File: config.mk
export PLATFORM = asap7
export DESIGN_NAME = ufp_write_buffer
export DESIGN_NICKNAME = d
export VERILOG_FILES = /design/src/rtl/ufp_write_buffer_pkg.sv /design/src/rtl/ufp_write_buffer_byte_merge.sv /design/src/rtl/ufp_write_buffer.sv
export SDC_FILE = /design/constraint.sdc
export NUM_CORES = 1
export LEC_CHECK = 0
export BUFFER_PORTS_ARGS = -buffer_cell BUFx2_ASAP7_75t_R
export CORE_MARGIN = 1.5
export CORE_UTILIZATION = 57
export CORNER = WC
export DETAILED_ROUTE_END_ITERATION = 8
export PLACE_DENSITY_LB_ADDON = 0.15
export SLEW_MARGIN = 0
export SYNTH_ARGS = -nofsm -noshare
export SYNTH_HDL_FRONTEND = slang
export SYNTH_HIERARCHICAL = 1
export SYNTH_MINIMUM_KEEP_SIZE = 0
export SYNTH_SLANG_ARGS = --single-unit
File: constraint.sdc
# times in ps, capacitances in fF
create_clock -name clk -period 810 [get_ports clk]
set_clock_uncertainty 5 [all_clocks]
set_input_delay 40.5 -clock clk [delete_from_list [all_inputs] [get_ports clk]]
set_output_delay 40.5 -clock clk [all_outputs]
set_load 5 [all_outputs]
File: src/rtl/ufp_write_buffer_pkg.sv
// Shared types for the UFP store buffer: the buffered entry layout and default depth.
package ufp_write_buffer_pkg;

  localparam int WB_DEPTH = 4;

  typedef struct packed {
    logic [29:0] word_addr;
    logic [31:0] data;
    logic [3:0]  mask;
  } wb_entry_t;

endpackage

File: src/rtl/ufp_write_buffer_byte_merge.sv
// Byte-lane merge: enabled new bytes replace old ones, masks accumulate.
module wb_byte_merge (
  input  logic [31:0] old_data,
  input  logic [3:0]  old_mask,
  input  logic [31:0] new_data,
  input  logic [3:0]  new_mask,
  output logic [31:0] merged_data,
  output logic [3:0]  merged_mask
);

  always_comb begin
    merged_data = old_data;
    for (int i = 0; i < 4; i++) begin
      if (new_mask[i]) merged_data[8*i +: 8] = new_data[8*i +: 8];
    end
    merged_mask = old_mask | new_mask;
  end

endmodule

File: src/rtl/ufp_write_buffer.sv
// In-order word store buffer with youngest-entry write merging and a RAW hazard probe.
module ufp_write_buffer
  import ufp_write_buffer_pkg::*;
#(
  parameter int DEPTH = WB_DEPTH
) (
  input  logic        clk,
  input  logic        rst_n,
  input  logic        in_valid,
  output logic        in_ready,
  input  logic [31:0] in_addr,
  input  logic [31:0] in_wdata,
  input  logic [3:0]  in_wmask,
  output logic        out_valid,
  input  logic        out_ready,
  output logic [31:0] out_addr,
  output logic [31:0] out_wdata,
  output logic [3:0]  out_wmask,
  input  logic [31:0] probe_addr,
  output logic        probe_hit,
  output logic        empty
);

  localparam int PW = $clog2(DEPTH);
  localparam logic [PW:0] FULL_CNT = (PW+1)'(DEPTH);
  localparam logic [PW:0] TWO_CNT  = (PW+1)'(2);

  wb_entry_t      entries_q [DEPTH];
  wb_entry_t      entries_d [DEPTH];
  logic [PW-1:0]  head_q, head_d, tail_q, tail_d, young_ptr;
  logic [PW:0]    count_q, count_d;

  logic           merge_hit, accept, do_merge, do_push, pop;
  logic [31:0]    old_data, merged_data;
  logic [3:0]     old_mask, merged_mask;
  logic           unused_addr_bits;

  assign unused_addr_bits = ^{in_addr[1:0], probe_addr[1:0]};

  assign young_ptr = tail_q - 1'b1;
  // The head can never be the youngest entry once two or more are queued.
  assign merge_hit = (count_q >= TWO_CNT) && (in_addr[31:2] == entries_q[young_ptr].word_addr);
  assign in_ready  = (count_q < FULL_CNT) || merge_hit;
  assign accept    = in_valid && in_ready;
  assign do_merge  = accept && (in_wmask != 4'b0000) && merge_hit;
  assign do_push   = accept && (in_wmask != 4'b0000) && !merge_hit;

  assign out_valid = (count_q != '0);
  assign pop       = out_valid && out_ready;
  assign out_addr  = {entries_q[head_q].word_addr, 2'b00};
  assign out_wdata = entries_q[head_q].data;
  assign out_wmask = entries_q[head_q].mask;
  assign empty     = (count_q == '0);

  // A fresh entry merges against an all-zero word so disabled lanes read back as 0.
  assign old_data = merge_hit ? entries_q[young_ptr].data : 32'h0;
  assign old_mask = merge_hit ? entries_q[young_ptr].mask : 4'h0;

  wb_byte_merge u_merge (
    .old_data    (old_data),
    .old_mask    (old_mask),
    .new_data    (in_wdata),
    .new_mask    (in_wmask),
    .merged_data (merged_data),
    .merged_mask (merged_mask)
  );

  always_comb begin
    entries_d = entries_q;
    head_d    = head_q;
    tail_d    = tail_q;
    count_d   = count_q;
    if (do_merge) begin
      entries_d[young_ptr].data = merged_data;
      entries_d[young_ptr].mask = merged_mask;
    end
    if (do_push) begin
      entries_d[tail_q] = '{word_addr: in_addr[31:2], data: merged_data, mask: merged_mask};
      tail_d = tail_q + 1'b1;
    end
    if (pop) head_d = head_q + 1'b1;
    count_d = count_q + {{PW{1'b0}}, do_push} - {{PW{1'b0}}, pop};
  end

  always_comb begin : probe_blk
    logic [PW-1:0] off;
    off       = '0;
    probe_hit = accept && (in_wmask != 4'b0000) && (in_addr[31:2] == probe_addr[31:2]);
    for (int i = 0; i < DEPTH; i++) begin
      off = PW'(i) - head_q;
      if (({1'b0, off} < count_q) && (entries_q[i].word_addr == probe_addr[31:2]))
        probe_hit = 1'b1;
    end
  end

  always_ff @(posedge clk or negedge rst_n) begin
    if (!rst_n) begin
      head_q  <= '0;
      tail_q  <= '0;
      count_q <= '0;
      for (int i = 0; i < DEPTH; i++) entries_q[i] <= '0;
    end else begin
      head_q    <= head_d;
      tail_q    <= tail_d;
      count_q   <= count_d;
      entries_q <= entries_d;
    end
  end

endmodule

==> results.py, run 1 <==
metrics = {
    "status": {
        "status": "complete, but fails checks",
        "violations": "slew limit, setup timing",
    },
    "routing": {
        "ant_nets": 0,
        "viasPerCell": 8.79,
        "route.detailed.drc": 0,
        "wl_per_cell_um": 3.17,
        "routed_wl_um": 9600,
        "first_iter_violations": 896,
        "via_count": 26700,
        "first_pass_iters": 5,
    },
    "critical_path": {
        "crit_fanout": 3,
        "r2r_cells": 15,
        "reg2reg_slack_ps": 3,
        "critPathSlowestCell": "DFFASRHQNx1",
        "cp_data_arrival_time_ps": 781,
        "crit_cells": 10,
        "cp-endpoint": "probe_hit",
        "r2r-start": "tail_q[1]$_DFFE_PN0P_",
        "critPathLaunchType": "flop",
        "worst_path_most_repeated_cell": "OR4x1",
        "cp-end-kind": "primary output",
        "crit_chain": "XNOR2x2 > OR4x1 > OR5x1 > OR4x1 > OR4x1 > AO21x1 > OR5x1 > NAND3x1 > AO21x1 > BUFx3",
        "worstReg2RegEnd": "count_q[2]$_DFF_PN0_",
        "cp.buffers_inverters": 1,
        "worst_ep_required_time_ps": 765,
        "startpoint": "entries_q[55]$_DFFE_PN0P_",
        "slowest_delay_ps": 102,
        "crit_type": "reg2out",
        "cp_top_family": "simple AND/OR/NAND/NOR gates",
    },
    "clock_tree": {
        "htreeDepth": 1,
        "cts_num_sinks": 271,
        "cts_tree": "done",
        "path_clk_slew_ps": 23,
        "cts_buffers": 18,
        "clock_latency_ps": 131,
        "clockRootBuffer": "BUFx8",
        "clockBufferDepth": 3,
    },
    "final_layout": {
        "register_area_sq_um": 103,
        "syn_to_final_growth_pct": 11.0,
        "fin_util_pct": 64.0,
        "fillerInstances": 3046,
        "fin_nets": 2957,
        "multiInputGateArea_sq_um": 177,
        "diodes": 0,
        "final_layout_size_suffix_gt1_share_pct": 39.4,
    },
    "die": {
        "die_height_um": 26.4,
        "die-area_sq_um": 699,
        "initial_core_util_pct": 57.7,
        "core_region_area_sq_um": 543,
        "dieWidth_um": 26.4,
        "ios": 176,
        "row_count": 86,
    },
    "global_routing": {
        "grt_pass1_wl_um": 14000,
        "grt_max_degree": 101,
        "overflow": 0,
        "grt_usage_pct": 15.9,
        "grt_pass1_vias": 23700,
    },
    "sta": {
        "hold_viol": 0,
        "fin_crit_sh_pct": 102,
        "fmax_mhz": 1210,
        "final.setup.worst_slack_ps": -16.5,
        "rsz0062_at_grt": "yes",
        "fin_crit_ps": 826,
        "setup_viol": 1,
        "slew_headroom_pct": -0.661,
        "worstMarginPinSlew_ps": 322,
        "drv_slew": 12,
    },
    "placed_design": {
        "pre_cts_slack_ps": -2.67,
        "dpl.hpwl_um": 6230,
        "io_buffers": 169,
        "gp_congestion": 0.706,
    },
    "pwr": {
        "peakVddDrop_mv": 3.50,
        "leakagePower_uw": 3.43,
        "power_density_nw_per_um2": 7740,
    },
    "synth": {
        "synth_area_sq_um": 313,
        "ys_seq_area_share_pct": 32.8,
        "synth_cells": 2445,
        "ys_async_sr_fraction_pct": 100,
        "synth-seq-cells": 271,
        "postSynthAreaPerCell_sq_um": 0.128,
        "synth_warnings": 33,
        "ys.flop_type": "DFFASRHQNx1",
        "synth.distinct_cells": 43,
    },
    "min_path": {
        "hold_path.class": "in2reg",
    },
    "flow_run": {
        "maxCapViolations": 0,
    },
}
sequential cells by signal (all words and copies together), names as in the netlist:
signal     cells
entries_q    264
head_q         2
tail_q         2
count_q        3
report_power, final:
part           leakage (uW)  switching [uW]  total, uW  internal (uW)
Sequential            0.644             151        678            527
Clock                 0.141             116        246            130
Combinational          2.64             911       1770            852
cell usage after synthesis (all sizes together) (4+ instances only):
master     number  area share (%)
OAI21          16            0.60
OAI22          15            0.70
NOR2           89             2.5
OR3            80             2.2
AND2           62             2.3
BUF           247             6.5
XNOR2         102             5.2
XOR2           33             1.7
AO21          327             9.6
AOI22           4            0.19
AOI21           6            0.22
OR4            40             1.3
OA21          182             5.9
AND4           15            0.49
NAND2         198             5.5
OR5            11            0.41
NAND3          17            0.87
OR2             9            0.25
NOR3           10            0.51
AO221          95             4.4
INV           289             4.1
AND3           66             1.8
DFFASRHQN     271              33
AO22           11            0.46
OA211         239             8.9
kinds of logic (layout without fill, tap and decap cells):
kind of cell | count (synthesis) | in the layout | share of synthesized area, %
AO/OA/AOI/OAI | 901 | 901 | 31.3
XOR/XNOR | 135 | 135 | 6.91
adder cells (fa/ha/maj) | 2 | 2 | 0.107
buffers and inverters | 536 | 682 | 10.5
flip-flops | 271 | 271 | 32.8
other | 2 | 273 | 0.0279
AND/OR/NAND/NOR | 598 | 598 | 18.3
per-stage QoR:
stage | hold WS, ps | std cells | TNS, ps | power (uW) | cell area, sq um
2_1_floorplan | 7.25 | 2716 | 0 | 2090 | 325
3_3_place_gp | 64.1 | 2908 | 0 | 2380 | 333
3_5_place_dp | 65.3 | 2908 | -2.67 | 2400 | 333
4_1_cts | 0.0960 | 3021 | -5.26 | 2660 | 346
5_1_grt | 1.05 | 3034 | -23.2 | 2770 | 348
6_report | 4.71 | 3034 | -16.5 | 2690 | 348
cell type report:
| class | count | share of cell area (%) |
|---|---|---|
| tie cells | 273 | 3.43 |
| inverters | 289 | 3.68 |
| multi-input cells | 1636 | 51.1 |
| well taps | 172 | 1.44 |
| repair buffers | 363 | 8.84 |
| flip-flops and latches | 271 | 29.5 |
| clock inverters | 3 | 0.155 |
| clock buffers | 27 | 1.85 |
cells in the final DEF (no fill, tap or decap), types with 11 or more instances in the layout:
cell type,netlist,routed
OA21x2,182,182
OR4x1,40,40
BUFx3,12,22
INVx1,284,282
NOR2x1,89,89
BUFx16f,0,15
XOR2x2,33,33
OA211x2,239,239
AO22x1,11,11
AND2x4,32,32
AO21x1,234,233
OAI21x1,16,16
AO221x1,95,95
AND2x2,30,30
TIEHIx1,1,271
NAND2x1,198,198
OR5x1,11,11
BUFx6f,15,36
XNOR2x2,102,102
AND3x1,66,65
BUFx2,209,293
AO21x2,93,94
OR3x1,80,80
OAI22x1,15,15
DFFASRHQNx1,271,271
NAND3x1,17,17
AND4x1,15,14
worst register-to-register path, delay by kind of cell, from the launching register on:
family	cells	stage delay, ps
fa+ha+maj	2	96
xor+xnor	1	59
flops	1	88
simple gates	5	256
buf+inv	4	133
compound gates	3	139
routing by layer:
layer,up-vias,wire length [um],global-route usage [%]
M1,9033,-,-
M2,14500,2730,33.9
M3,2775,4920,35.0
M4,342,1520,3.92
M5,13,410,3.86
M6,8,11,0.106
M7,-,14,0.215
worst min-delay path by stage:
stage / slack, ps / cells after the start / to / from
after CTS: 0.1 / 4 / entries_q[89]$_DFF_PN0_ / in_wdata[19]
after floorplan: 7 / 0 / count_q[0]$_DFF_PN0_ / rst_n
final: 5 / 4 / entries_q[253]$_DFFE_PN0P_ / in_addr[21]
after detailed placement: 65 / 1 / entries_q[177]$_DFFE_PN0P_ / rst_n
after global routing: 1 / 4 / entries_q[75]$_DFF_PN0_ / in_wdata[5]
after global placement: 64 / 1 / entries_q[45]$_DFFE_PN0P_ / rst_n
timing repair:
action | in CTS | in global routing
setup buffers | 3 | 6
pin swaps | 2 | 4
endpoints found under the hold margin | 238 | 14
endpoints found under the setup margin | 22 | 122
cloned | 0 | 1
hold buffers | 80 | 6
Note: power is estimated with default switching activity, not from simulation.
==> run 2, diff against run 1 <==
clock period = 1025 ps   (was 810 ps; I/O delays follow)
==> run 2 against run 1 <==
Sequential power shrank 20%. Cell count shrank 3.2%. Cell area fell by 2.7%. Core utilization is 1.7 points lower. Sequential share of layout area up 0.81 points. Count of clock-buffer cells in the layout fell by 2. Total power down 22%. Wire length fell by 2.3%. Critical path depth increased by 2. Non-clock buffer count shrank 99. The run now ends clean. Sequential cell count stayed put. Worst hold slack better by 0.36 ps. Largest cell class unchanged.
==> results.py, run 2 (synthesis gave the netlist of run 1 again) <==
metrics = {
    "routing": {
        "m3WireLength_um": 4710,
        "route.m4.wl_um": 1500,
        "wl_m2_um": 2750,
        "routed.top_layer": "M6",
        "wl_per_cell_um": 3.20,
        "first_iter_violations": 851,
        "route.detailed.drc": 0,
        "first_pass_iters": 5,
        "viasPerCell": 8.94,
        "via_count": 26300,
        "ant_nets": 0,
        "routed_wl_um": 9390,
    },
    "final_layout": {
        "fin_nets": 2858,
        "largest_reg_flops": 264,
        "top_regs": "entries_q: 264 flops, count_q: 3 flops",
        "layout_common_cells": "282 x INVx1, 271 x DFFASRHQNx1, 271 x TIEHIx1",
        "fin_cells": 2937,
        "regMostFlops": "entries_q",
        "fillerInstances": 3034,
        "diodes": 0,
        "layout_commonest_cell": "INVx1",
        "syn_to_final_growth_pct": 7.99,
        "final_layout_size_suffix_gt1_share_pct": 37.2,
    },
    "critical_path": {
        "cp_data_arrival_time_ps": 1037,
        "cp-end-kind": "flop",
        "critPathLaunchType": "flop",
        "crit_fanout": 53,
        "r2r-start": "tail_q[1]$_DFFE_PN0P_",
        "crit_type": "reg2reg",
        "worstReg2RegEnd": "entries_q[144]$_DFF_PN0_",
        "r2r_cells": 12,
        "cp-endpoint": "entries_q[144]$_DFF_PN0_",
        "worst_ep_required_time_ps": 1133,
        "reg2reg_slack_ps": 96,
        "startpoint": "tail_q[1]$_DFFE_PN0P_",
    },
    "clock_tree": {
        "cts_buffers": 18,
        "htreeDepth": 1,
        "cts_tree": "done",
        "clockBufferDepth": 3,
        "clock_latency_ps": 129,
        "cts_hold_buf": 38,
        "path_clk_slew_ps": 24,
        "clockRootBuffer": "BUFx8",
        "post-cts-setup-buffers": 0,
        "cts_num_sinks": 271,
    },
    "status": {
        "status": "finished, final reports clean",
    },
    "sta": {
        "worstMarginPinSlew_ps": 286,
        "drv_slew": 0,
        "holdWs_ps": 5.07,
        "tns_ps": 0,
        "hold_viol": 0,
        "setup_viol": 0,
        "fin_crit_sh_pct": 90.6,
        "fmax_mhz": 1080,
        "rsz0062_at_grt": "no",
        "slew_headroom_pct": 10.7,
        "fin_crit_ps": 929,
    },
    "pwr": {
        "leakagePower_uw": 3.24,
        "p_switching_uw": 920,
        "p_int_uw": 1170,
        "peakVddDrop_mv": 2.63,
        "power_density_nw_per_um2": 6190,
        "power_frac_comb_pct": 64.3,
        "swShare_pct": 43.9,
        "clock_power_share_pct": 9.9,
        "seq_power_share_pct": 25.8,
    },
    "global_routing": {
        "grt_pass1_wl_um": 13600,
        "grt_max_degree": 96,
        "overflow": 0,
        "grt_pass1_vias": 22800,
        "grt_usage_pct": 15.5,
    },
    "placed_design": {
        "gp_congestion": 0.702,
        "dpl.hpwl_um": 6040,
        "io_buffers": 169,
        "dp.cells": 2867,
    },
    "die": {
        "die-area_sq_um": 699,
        "initial_core_util_pct": 57.7,
        "die_height_um": 26.4,
        "row_count": 86,
        "core_region_area_sq_um": 543,
        "dieWidth_um": 26.4,
        "ios": 176,
    },
    "min_path": {
        "hold_path.class": "in2reg",
    },
    "flow_run": {
        "maxCapViolations": 0,
    },
}
[run 2: changes by cell type in the layout (fill, tap and decap cells not counted), sizes merged]
cell	before	now
INV	291	295
BUF	390	289
[run 2: power by group through the flow]
stage	Sequential [uW]	Combinational [uW]	Clock, uW
4_1_cts	538	1330	207
3_3_place_gp	540	1320	0
6_report	541	1350	208
2_1_floorplan	514	1140	0
5_1_grt	547	1390	214
3_5_place_dp	542	1330	0
[run 2: worst max-delay path, cell delays in order, from the launching register on]
cell and delay (ps):
DFFASRHQNx1 94, BUFx3 57, BUFx6f 76, AND2x2 54, AO21x1 44, NOR3x1 34, OR4x1 65, OR4x1 67
OR4x1 83, OR5x1 85, BUFx2 91, OA211x2 90, AO21x2 40
[run 2: worst min path at each step]
| stage | startpoint | to | slack, ps | cells past startpoint |
|---|---|---|---|---|
| 2_1_floorplan | rst_n | count_q[0]$_DFF_PN0_ | 18 | 0 |
| 3_3_place_gp | rst_n | entries_q[111]$_DFFE_PN0P_ | 76 | 1 |
| 3_5_place_dp | rst_n | entries_q[111]$_DFFE_PN0P_ | 73 | 1 |
| 4_1_cts | in_addr[12] | entries_q[112]$_DFFE_PN0P_ | 1 | 3 |
| 5_1_grt | in_addr[12] | entries_q[112]$_DFFE_PN0P_ | 1 | 3 |
| 6_report | in_addr[12] | entries_q[112]$_DFFE_PN0P_ | 5 | 3 |
[run 2: layer usage]
metal	vias to the layer above	global-route usage, %
M1	8837	-
M2	14400	34.1
M3	2739	33.2
M4	289	3.65
M5	6	4.23
M6	0	0
M7	-	0
[run 2: cell type report]
cell class / count / area, sq um / area share (%)
tie: 273 / 11.9 / 3.53
clock inverter: 7 / 0.816 / 0.241
multi-input combinational: 1636 / 177 / 52.4
sequential: 271 / 103 / 30.4
tap: 172 / 5.02 / 1.48
inverter: 289 / 12.8 / 3.78
timing repair buffer: 264 / 20.8 / 6.14
clock buffer: 25 / 6.82 / 2.02
[run 2: metrics by stage]
| stage | setup WS (ps) | utilization, % | total power (uW) | cell area, sq um |
|---|---|---|---|---|
| after CTS | 119 | 62.3 | 2080 | 338 |
| after global routing | 88.5 | 62.3 | 2150 | 338 |
| after floorplan | 251 | - | 1650 | 325 |
| after detailed placement | 131 | 60.4 | 1870 | 328 |
| after global placement | 136 | 60.4 | 1860 | 328 |
| final | 96.2 | 62.3 | 2100 | 338 |
==> run 3, diff against run 2 <==
RECOVER_POWER = 25   (was unset)
==> run 3 against run 2 <==
Worst hold slack improved by 0.44 ps. Sequential power about the same. Combinational power about the same. The run now ends with slew limit unresolved.
==> results.py, run 3 (synthesis gave the netlist of run 1 again) <==
metrics = {
    "sta": {
        "worstMarginPinSlew_ps": 601,
        "hold_viol": 0,
        "fin_crit_sh_pct": 91.0,
        "fmax_mhz": 1070,
        "fin_crit_ps": 932,
        "holdWs_ps": 5.51,
        "drv_slew": 275,
        "slew_headroom_pct": -87.9,
        "rsz0062_at_grt": "no",
        "setup_viol": 0,
        "tns_ps": 0,
    },
    "final_layout": {
        "register_area_sq_um": 103,
        "layout_common_cells": "282 x INVx1, 271 x DFFASRHQNx1, 271 x TIEHIx1",
        "largest_reg_flops": 264,
        "fillerInstances": 3035,
        "diodes": 0,
        "syn_to_final_growth_pct": 7.87,
        "multiInputGateArea_sq_um": 177,
        "fin_nets": 2858,
        "regMostFlops": "entries_q",
        "layout_commonest_cell": "INVx1",
        "top_regs": "entries_q: 264 flops, count_q: 3 flops",
        "fin_cells": 2937,
        "final_layout_size_suffix_gt1_share_pct": 37.2,
    },
    "critical_path": {
        "cp_data_arrival_time_ps": 1040,
        "worst_path_most_repeated_cell": "OR4x1",
        "r2r-start": "tail_q[1]$_DFFE_PN0P_",
        "reg2reg_slack_ps": 93,
        "crit_fanout": 53,
        "critPathSlowestCell": "DFFASRHQNx1",
        "crit_chain": "BUFx3 > BUFx6f > AND2x2 > AO21x1 > NOR3x1 > OR4x1 > OR4x1 > OR4x1 > OR5x1 > BUFx2 > OA211x2 > AO21x2",
        "cp.buffers_inverters": 3,
        "startpoint": "tail_q[1]$_DFFE_PN0P_",
        "cp-end-kind": "flop",
        "worst_ep_required_time_ps": 1133,
        "crit_type": "reg2reg",
        "cp_top_family": "simple AND/OR/NAND/NOR gates",
        "slowest_delay_ps": 94,
        "critPathLaunchType": "flop",
    },
    "pwr": {
        "power_density_nw_per_um2": 6200,
        "leakagePower_uw": 3.23,
        "peakVddDrop_mv": 2.64,
    },
    "clock_tree": {
        "htreeDepth": 1,
        "cts_tree": "done",
        "cts_num_sinks": 271,
        "clock_latency_ps": 128,
        "clockRootBuffer": "BUFx8",
        "path_clk_slew_ps": 24,
        "cts_hold_buf": 38,
        "post-cts-setup-buffers": 0,
        "clockBufferDepth": 3,
        "cts_buffers": 18,
    },
    "flow_run": {
        "maxCapViolations": 0,
    },
    "routing": {
        "wl_per_cell_um": 3.20,
        "first_pass_iters": 5,
        "first_iter_violations": 944,
        "ant_nets": 0,
        "viasPerCell": 8.93,
        "routed_wl_um": 9390,
        "route.detailed.drc": 0,
        "via_count": 26200,
    },
    "placed_design": {
        "gp_congestion": 0.702,
        "dp.cells": 2867,
        "dpl.hpwl_um": 6040,
        "io_buffers": 169,
    },
    "die": {
        "dieWidth_um": 26.4,
        "ios": 176,
        "initial_core_util_pct": 57.7,
        "die_height_um": 26.4,
        "core_region_area_sq_um": 543,
        "die-area_sq_um": 699,
        "row_count": 86,
    },
    "status": {
        "violations": "slew limit",
        "status": "complete, but fails checks",
    },
    "min_path": {
        "hold_path.class": "in2reg",
        "min-delay-start": "in_addr[22]",
    },
    "global_routing": {
        "grt_pass1_vias": 22800,
        "overflow": 0,
        "grt_max_degree": 96,
        "grt_usage_pct": 15.5,
        "grt_pass1_wl_um": 13600,
    },
}
==> run 3: cell count changes in the layout (fill, tap and decap cells not counted) <==
cell / change
BUFx2: +5
BUFx5: -2
BUFx6f: -1
BUFx8: -2
==> run 3: worst register-to-register path, stage delays in order, from the launching register on <==
cell and delay [ps]:
DFFASRHQNx1 94, BUFx3 56, BUFx6f 76, AND2x2 76, AO21x1 45, NOR3x1 35, OR4x1 66, OR4x1 67
OR4x1 83, OR5x1 86, BUFx2 92, OA211x2 96, AO21x2 40
==> run 3: path summary, 6_finish.rpt <==
| path | endpoint | cells past startpoint |
|---|---|---|
| setup reg to reg | entries_q[144]$_DFF_PN0_ | 12 |
| hold reg to reg | entries_q[187]$_DFFE_PN0P_ | 1 |
| max in group asynchronous | entries_q[227]$_DFF_PN0_ | 4 |
| min in group asynchronous | entries_q[54]$_DFFE_PN0P_ | 4 |
| setup / recovery | entries_q[144]$_DFF_PN0_ | 12 |
| hold / removal | entries_q[254]$_DFFE_PN0P_ | 4 |
==> run 3: routing by layer <==
| metal | wire length, um | GRT usage (%) |
|---|---|---|
| M3 | 4710 | 33.2 |
| M4 | 1500 | 3.65 |
| M2 | 2740 | 34.1 |
| M5 | 419 | 4.23 |
| M7 | 0 | 0 |
| M6 | 8 | 0 |
==> run 3: final cells by class <==
class,count,share of cell area (%)
clock inverters,7,0.242
clock buffers,25,2.02
inverters,289,3.78
flip-flops and latches,271,30.4
multi-input cells,1636,52.5
repair buffers,264,6.04
tie cells,273,3.53
well taps,172,1.48
==> run 3: stage by stage <==
| stage | area [sq um] | util (%) | worst slack, ps | total power (uW) |
|---|---|---|---|---|
| 2_1_floorplan | 325 | - | 251 | 1650 |
| 3_3_place_gp | 328 | 60.4 | 136 | 1860 |
| 3_5_place_dp | 328 | 60.4 | 131 | 1870 |
| 4_1_cts | 338 | 62.3 | 119 | 2080 |
| 5_1_grt | 338 | 62.3 | 88.5 | 2160 |
| 6_report | 338 | 62.3 | 92.7 | 2100 |
==> run 3: report_power, final <==
part           internal [uW]  switching [uW]
Clock                    112            95.8
Combinational            645             700
Sequential               416             124
